<file path="src/rtl/com_calc.sv">
// com_calc: centre-of-mass of the motion-mask pixels in one video frame.
//
// Pixels flagged by valid_in are summed per frame.  An end-of-frame strobe
// (tabulate_in) snapshots the sums and pixel count, clears the accumulators,
// and starts two parallel 32-iteration restoring dividers that produce the
// mean column and row.  Accumulation keeps running while the dividers work,
// so no pixel is ever dropped.
//
// Ports
//   clk_in       sole clock, rising edge
//   rst_in       synchronous active-high reset
//   x_in  [10:0] column of current mask pixel (0..1279)
//   y_in  [9:0]  row of current mask pixel (0..719)
//   valid_in     current pixel is set; accumulate it
//   tabulate_in  one-cycle end-of-frame strobe
//   x_out [10:0] centroid column (held between results)
//   y_out [9:0]  centroid row (held between results)
//   valid_out    one-cycle pulse, x_out/y_out newly valid
module com_calc #(
  parameter int unsigned MIN_PIXELS = 1
) (
  input  logic        clk_in,
  input  logic        rst_in,
  input  logic [10:0] x_in,
  input  logic [9:0]  y_in,
  input  logic        valid_in,
  input  logic        tabulate_in,
  output logic [10:0] x_out,
  output logic [9:0]  y_out,
  output logic        valid_out
);

  localparam int unsigned DIV_CYCLES = 32;
  localparam logic [4:0]  LAST_ITER  = 5'(DIV_CYCLES - 1);
  localparam logic [19:0] MIN_CNT    = 20'(MIN_PIXELS);

  localparam logic ACCUM  = 1'b0;
  localparam logic DIVIDE = 1'b1;

  logic        state;

  // Running per-frame accumulators
  logic [31:0] x_sum;
  logic [31:0] y_sum;
  logic [19:0] count;

  // Accumulator values including the current pixel
  logic [31:0] x_add;
  logic [31:0] y_add;
  logic [19:0] count_add;
  logic        frame_ok;

  // Divider state: quotient registers are loaded with the dividend and
  // shift it out MSB-first while quotient bits shift in at the bottom.
  logic [31:0] x_quo;
  logic [31:0] y_quo;
  logic [19:0] x_rem;
  logic [19:0] y_rem;
  logic [19:0] divisor;
  logic [4:0]  iter;

  logic [20:0] x_trial;
  logic [20:0] y_trial;
  logic        x_ge;
  logic        y_ge;
  logic [19:0] x_rem_next;
  logic [19:0] y_rem_next;
  logic [31:0] x_quo_next;
  logic [31:0] y_quo_next;

  logic        valid_q;

  always_comb begin
    x_add     = x_sum + (valid_in ? {21'd0, x_in} : '0);
    y_add     = y_sum + (valid_in ? {22'd0, y_in} : '0);
    count_add = count + {19'd0, valid_in};
    frame_ok  = (count_add != '0) && (count_add >= MIN_CNT);
  end

  always_comb begin
    x_trial = {x_rem, x_quo[31]};
    y_trial = {y_rem, y_quo[31]};
    x_ge    = x_trial >= {1'b0, divisor};
    y_ge    = y_trial >= {1'b0, divisor};
    // When the trial fits, the difference is below divisor, so the
    // 20-bit modular subtraction is exact.
    x_rem_next = x_ge ? (x_trial[19:0] - divisor) : x_trial[19:0];
    y_rem_next = y_ge ? (y_trial[19:0] - divisor) : y_trial[19:0];
    x_quo_next = {x_quo[30:0], x_ge};
    y_quo_next = {y_quo[30:0], y_ge};
  end

  // Gated so a reset in the would-be result cycle suppresses the pulse.
  assign valid_out = valid_q & ~rst_in;

  always_ff @(posedge clk_in) begin
    if (rst_in) begin
      state   <= ACCUM;
      x_sum   <= '0;
      y_sum   <= '0;
      count   <= '0;
      x_quo   <= '0;
      y_quo   <= '0;
      x_rem   <= '0;
      y_rem   <= '0;
      divisor <= '0;
      iter    <= '0;
      x_out   <= '0;
      y_out   <= '0;
      valid_q <= 1'b0;
    end else begin
      valid_q <= 1'b0;

      // The closing pixel is folded into the snapshot via x_add/y_add.
      if (state == ACCUM && tabulate_in) begin
        x_sum <= '0;
        y_sum <= '0;
        count <= '0;
      end else begin
        x_sum <= x_add;
        y_sum <= y_add;
        count <= count_add;
      end

      case (state)
        ACCUM: begin
          if (tabulate_in && frame_ok) begin
            state   <= DIVIDE;
            x_quo   <= x_add;
            y_quo   <= y_add;
            divisor <= count_add;
            x_rem   <= '0;
            y_rem   <= '0;
            iter    <= '0;
          end
        end
        DIVIDE: begin
          x_quo <= x_quo_next;
          y_quo <= y_quo_next;
          x_rem <= x_rem_next;
          y_rem <= y_rem_next;
          iter  <= iter + 5'd1;
          if (iter == LAST_ITER) begin
            x_out   <= x_quo_next[10:0];
            y_out   <= y_quo_next[9:0];
            valid_q <= 1'b1;
            state   <= ACCUM;
          end
        end
        default: state <= ACCUM;
      endcase
    end
  end

endmodule

</file>
<file path="config.mk">
export PLATFORM = asap7
export DESIGN_NAME = com_calc
export DESIGN_NICKNAME = d
export VERILOG_FILES = /design/src/rtl/com_calc.sv
export SDC_FILE = /design/constraint.sdc
export NUM_CORES = 1
export LEC_CHECK = 0
export BUFFER_PORTS_ARGS = -buffer_cell BUFx2_ASAP7_75t_R
export CORE_MARGIN = 0.5
export CORE_UTILIZATION = 35
export CORNER = BC
export DETAILED_ROUTE_END_ITERATION = 7
export PLACE_DENSITY = 0.54
export SLEW_MARGIN = 10
export SYNTH_ARGS = -nofsm -noshare
export SYNTH_HDL_FRONTEND = slang
export SYNTH_SLANG_ARGS = --single-unit
</file>
<file path="constraint.sdc">
# times in ps, capacitances in fF
create_clock -name clk_in -period 440 [get_ports clk_in]
set_input_delay 66 -clock clk_in [delete_from_list [all_inputs] [get_ports clk_in]]
set_output_delay 66 -clock clk_in [all_outputs]
set_load 2 [all_outputs]
</file>
==> results of run 1 <==
[flip-flops by register name (all words and copies together) (netlist names), 11 cells and up]
| register | flops |
|---|---|
| y_quo | 32 |
| x_out | 11 |
| count | 20 |
| y_rem | 20 |
| divisor | 20 |
| x_rem | 20 |
| y_sum | 32 |
| x_quo | 32 |
| x_sum | 32 |
[cell families (layout without fill, tap and decap cells)]
group	count (synthesis)	in the layout	synth area share, %
compound gates	438	438	23.9
buf+inv	259	258	6.81
simple gates	539	539	22.6
fa+ha+maj	22	22	1.46
xor+xnor	183	183	13.5
flops	236	236	31.7
[final cells by class]
class | instances | share of cell area [%]
Multi-Input combinational cell | 1182 | 58.7
Tap cell | 184 | 2.36
Timing Repair Buffer | 72 | 2.63
Clock inverter | 5 | 0.430
Sequential cell | 236 | 30.3
Clock buffer | 21 | 2.42
Inverter | 160 | 3.10
[layer usage]
layer  GRT usage [%]  up-vias  part of all wire [%]
M1                 -     5785                     -
M2              20.5     8423                    43
M3              17.2      554                    50
M4              1.09       75                   5.0
M5              1.07        0                   1.7
M6                 0        0                     0
M7                 0        -                     0
[how the worst max path moves through the flow]
stage | startpoint | slack, ps | to
6_report | count[7]$_SDFF_PP0_ | 51 | y_quo[1]$_SDFFE_PP0P_
3_5_place_dp | valid_in | 20 | y_sum[30]$_SDFF_PP0_
3_3_place_gp | valid_in | 21 | y_sum[30]$_SDFF_PP0_
2_1_floorplan | valid_in | 4 | y_quo[30]$_SDFFE_PP0P_
4_1_cts | count[7]$_SDFF_PP0_ | 55 | y_quo[1]$_SDFFE_PP0P_
5_1_grt | count[7]$_SDFF_PP0_ | 44 | y_quo[1]$_SDFFE_PP0P_
[layout by cell type (no fill, tap or decap), types with 13 or more instances in the layout]
cell / netlist / layout
OR3x1: 57 / 57
AOI21x1: 24 / 24
DFFHQNx1: 236 / 236
BUFx3: 8 / 20
OA21x2: 53 / 53
AO22x1: 33 / 33
AND4x1: 17 / 17
INVx1: 160 / 158
AO221x1: 19 / 19
AND2x2: 190 / 190
OR5x1: 15 / 15
OAI22x1: 15 / 15
OA222x2: 13 / 13
NAND2x1: 99 / 99
OAI21x1: 28 / 28
NOR2x1: 55 / 55
AND3x1: 32 / 32
AO32x1: 37 / 37
BUFx2: 84 / 47
MAJx2: 18 / 18
XOR2x2: 51 / 51
XNOR2x2: 132 / 132
OR4x1: 21 / 21
AO21x1: 93 / 93
OA211x2: 87 / 87
OR2x2: 33 / 33
[power by group through the flow]
stage | clock network [uW] | registers, uW | logic [uW]
after floorplan | 0 | 987 | 1430
final | 683 | 981 | 1560
after detailed placement | 0 | 1010 | 1560
after CTS | 694 | 982 | 1570
after global routing | 716 | 984 | 1630
after global placement | 0 | 1010 | 1560
[stage by stage]
| stage | hold slack, ps | worst slack [ps] |
|---|---|---|
| floorplan | 34.3 | 4.13 |
| global placement | 36.0 | 21.1 |
| detailed placement | 35.5 | 20.0 |
| CTS | 26.7 | 55.4 |
| global route | 25.4 | 44.0 |
| finish | 30.2 | 51.5 |
==> results.cfg, run 1 <==
[sta]
timing.final.crit_share_pct = 88.3
rsz0062_at_grt = false
finalSetupViolations = 0
hold_violations = 0
clock_skew_ps = 6.45
final_max_slew_viol_count = 0
max_slew_margin_pct = 56.9
finalCriticalPeriod_ps = 389
tightest_slew_ps = 138
setup_tns_ps = 0
fmax_ghz = 2.57

[routing]
via_per_inst = 7.98
drc_errors = 0
wl_m3_um = 2320
drtIter0Drc = 308
m4_wirelength_um = 235
drt_wl_total_um = 4660
drtAntennaViolNets = 0
vias = 14800
wl_m2_um = 2030
dr.pass1.iters = 4
wl_per_cell_um = 2.50

[synth]
synth_most_common_cell = DFFHQNx1
yosysSeqAreaShare_pct = 31.7
synthArstFlopShare_pct = 0
synth.area.top_cells = DFFHQNx1 32%, XNOR2x2 9.8%, AND2x2 7.7%
synthDominantCellAreaShare_pct = 31.7
syn_inst = 1677
yosysTopAreaCell = DFFHQNx1
ys_warn_count = 1
avgSynthCellArea_sq_um = 0.129
synth_ff_type = DFFHQNx1
synth_commonest_cells = 236 x DFFHQNx1, 190 x AND2x2, 160 x INVx1, 132 x XNOR2x2, 99 x NAND2x1
synth_area_sq_um = 217
synth_cell_type_count = 44
syn_nets = 1706
ys_ff_latch = 236

[floorplanning]
coreArea_sq_um = 617
initial_core_util_pct = 35.2
dieArea_sq_um = 671
fp.dieW_um = 25.9
ios = 47
die_y_um = 25.9
rows = 92

[worst_setup_path]
worst_ep_arrival_time_ps = 444
r2r_cells = 10
reg2reg_to = y_quo[1]$_SDFFE_PP0P_
worst-path-max-fanout = 18
path_depth = 10
startpoint_type = flip-flop
required_ps = 495
cp_slowest_cell = DFFHQNx1
crit_buf_inv = 1
critPathTopFamily = simple AND/OR/NAND/NOR gates
worstReg2RegStart = count[7]$_SDFF_PP0_
crit_chain = OR5x1 > OR4x1 > OR4x2 > OR5x1 > XOR2x2 > OR4x1 > NAND2x2 > BUFx3 > OA21x2 > OA21x2
crit_type = flip-flop to flip-flop
cp-end-kind = flip-flop
reg2reg_slack_ps = 51
cp_slowest_stage_delay_ps = 52

[clocking]
insertion_delay_ps = 66
cts_buffers = 15
clkSinkCount = 236
postCtsHoldBufs = 0
cts_max_path_buffers = 3
cts_setup_buffers = 0
cts_root_buffer = BUFx8
htreeDepth = 1
cts_resized = 0
cts.clk_slew.worst_paths_ps = 17
cts_tree = done

[placed_design]
dpl_cell_area_sq_um = 221
port_buffers = 46
gp_congestion = 0.566
post-dp-hpwl_um = 3310
dp.cells = 1834

[pwr]
pwr-share-comb_pct = 48.4
total_leakage_power_uw = 0.157
p_sw_uw = 1070
p_total_uw = 3230
switching_share_pct = 33.2
seqPwrFrac_pct = 30.4
peakVddDrop_uv = 4890
power.internal_uw = 2160
power.share.clock_pct = 21.2
p_per_area_mw_per_mm2 = 14200

[min_path]
hp-start = rst_in
holdPathEnd = y_quo[22]$_SDFFE_PP0P_
hold_path_class = input pin to flip-flop
whs_path_depth = 2

[layout]
multi_input_area_sq_um = 133
finish.utilization_pct = 36.8
post-route-cell-area_sq_um = 227
nFillCells = 2920
area_delta_synth_final_pct = 4.64
fin_cells = 1860
drive_gt1_share_pct = 42.5
diodes = 0
register_area_sq_um = 68.8
nets = 1696

[global_routing]
grt_use_total_pct = 8.27
grt-ovfl-total = 0
grt_max_degree = 60
grt_pass1_vias = 13500
grt_pass1_wl_um = 7220

[outcome]
outcome = finished, final reports clean

[job]
maxCapViolations = 0
Note: power is estimated with default switching activity, not from simulation.
==> run 2: changes to the inputs <==
CELL_PAD_IN_SITES_DETAIL_PLACEMENT = 0   (was unset)
CELL_PAD_IN_SITES_GLOBAL_PLACEMENT = 1   (was unset)
PLACE_DENSITY = 0.63   (was 0.54)
==> results.cfg, run 2 (synthesis gave the netlist of run 1 again) <==
[routing]
drtIter0Drc = 370
wl_m3_um = 2290
wl_per_cell_um = 2.53
drt_wl_total_um = 4700
drc_errors = 0
wl_m2_um = 2090
m4_wirelength_um = 249
drtAntennaViolNets = 0
via_per_inst = 7.90
vias = 14700
dr.pass1.iters = 4

[placed_design]
dpl_cell_area_sq_um = 220
gp_congestion = 0.551
port_buffers = 46
post-dp-hpwl_um = 3290
dp_slack_ps = 15.0

[floorplanning]
coreArea_sq_um = 617
ios = 47
dieArea_sq_um = 671
rows = 92
die_y_um = 25.9
initial_core_util_pct = 35.2
fp.dieW_um = 25.9

[clocking]
htreeDepth = 1
insertion_delay_ps = 67
postCtsHoldBufs = 0
cts_max_path_buffers = 3
clkSinkCount = 236
cts_resized = 0
cts_setup_buffers = 0
cts_buffers = 15
cts.clk_slew.worst_paths_ps = 15
cts_tree = done
cts_root_buffer = BUFx8

[global_routing]
grt_max_degree = 60
grt_use_total_pct = 8.31
grt_pass1_vias = 13400
grt-ovfl-total = 0
grt_pass1_wl_um = 7190

[sta]
finalSetupViolations = 0
max_slew_margin_pct = 41.3
tightest_slew_ps = 188
setup_tns_ps = 0
final_max_slew_viol_count = 0
hold_violations = 0
finalCriticalPeriod_ps = 397
timing.final.crit_share_pct = 90.3
fmax_ghz = 2.52
clock_skew_ps = 6.48
rsz0062_at_grt = false
whs_ps = 28.7
finalWorstSetupSlack_ps = 42.7

[min_path]
hp-start = rst_in
hold_path_class = input pin to flip-flop

[worst_setup_path]
worstReg2RegStart = count[6]$_SDFF_PP0_
required_ps = 498
crit_start = count[6]$_SDFF_PP0_
cp-end-kind = flip-flop
crit_type = flip-flop to flip-flop
worst-path-max-fanout = 25
worst_ep_arrival_time_ps = 456
startpoint_type = flip-flop

[pwr]
switching_share_pct = 33.7
pwr-share-comb_pct = 48.6
seqPwrFrac_pct = 30.4
p_sw_uw = 1090
peakVddDrop_uv = 5900
power.internal_uw = 2130
power.share.clock_pct = 20.9
total_leakage_power_uw = 0.157
p_per_area_mw_per_mm2 = 14200

[layout]
layout_commonest_cell = DFFHQNx1
drive_gt1_share_pct = 42.4
finish.utilization_pct = 36.7
post-route-cell-area_sq_um = 227
area_delta_synth_final_pct = 4.41
layout_common_cells = 236 x DFFHQNx1, 190 x AND2x2, 158 x INVx1
diodes = 0
nets = 1693

[job]
maxCapViolations = 0

[outcome]
outcome = finished, final reports clean
## run 2: final cells by class
class | count | area [sq um]
clock buffer | 17 | 4.93
clock inverter | 9 | 1.44
fill | 2935 | 390
inverter | 160 | 7.03
multi-input combinational | 1182 | 133
sequential | 236 | 68.8
tap | 184 | 5.37
timing repair buffer | 69 | 5.60
## run 2: through the flow
stage,total power (uW),cells
2_1_floorplan,2420,1677
3_3_place_gp,2580,1831
3_5_place_dp,2580,1831
4_1_cts,3240,1857
5_1_grt,3320,1857
6_report,3220,1857
## run 2: critical path, cell delays in order, from the launching register on
cell and delay (ps):
DFFHQNx1 56, OR5x1 44, OR4x1 32, OR4x2 42, OR5x1 39, XOR2x2 25
OR5x1 49, NAND2x2 17, BUFx3 27, AO22x1 28, AND2x2 15
## run 2: layer usage
layer | up-vias | share of wire [%] | global-route usage [%]
M4 | 57 | 5.3 | 1.17
M5 | 0 | 1.5 | 0.984
M1 | 5779 | - | -
M7 | - | 0 | 0
M3 | 539 | 49 | 17.0
M2 | 8287 | 44 | 21.0
M6 | 0 | 0 | 0
## run 2: power groups by stage
| stage | registers, uW | logic [uW] | clock network, uW |
|---|---|---|---|
| 6_report | 980 | 1560 | 674 |
| 5_1_grt | 983 | 1630 | 706 |
| 4_1_cts | 981 | 1570 | 684 |
| 3_5_place_dp | 1010 | 1570 | 0 |
| 3_3_place_gp | 1010 | 1570 | 0 |
| 2_1_floorplan | 987 | 1430 | 0 |
## run 2: path summary, 6_finish.rpt
| check | end | slack (ps) | cells past startpoint |
|---|---|---|---|
| setup / recovery | x_rem[0]$_SDFFE_PP0P_ | 43 | 10 |
| hold / removal | y_quo[20]$_SDFFE_PP0P_ | 29 | 2 |
| setup reg to reg | x_rem[0]$_SDFFE_PP0P_ | 43 | 10 |
| hold reg to reg | x_quo[14]$_SDFFE_PP0P_ | 36 | 1 |
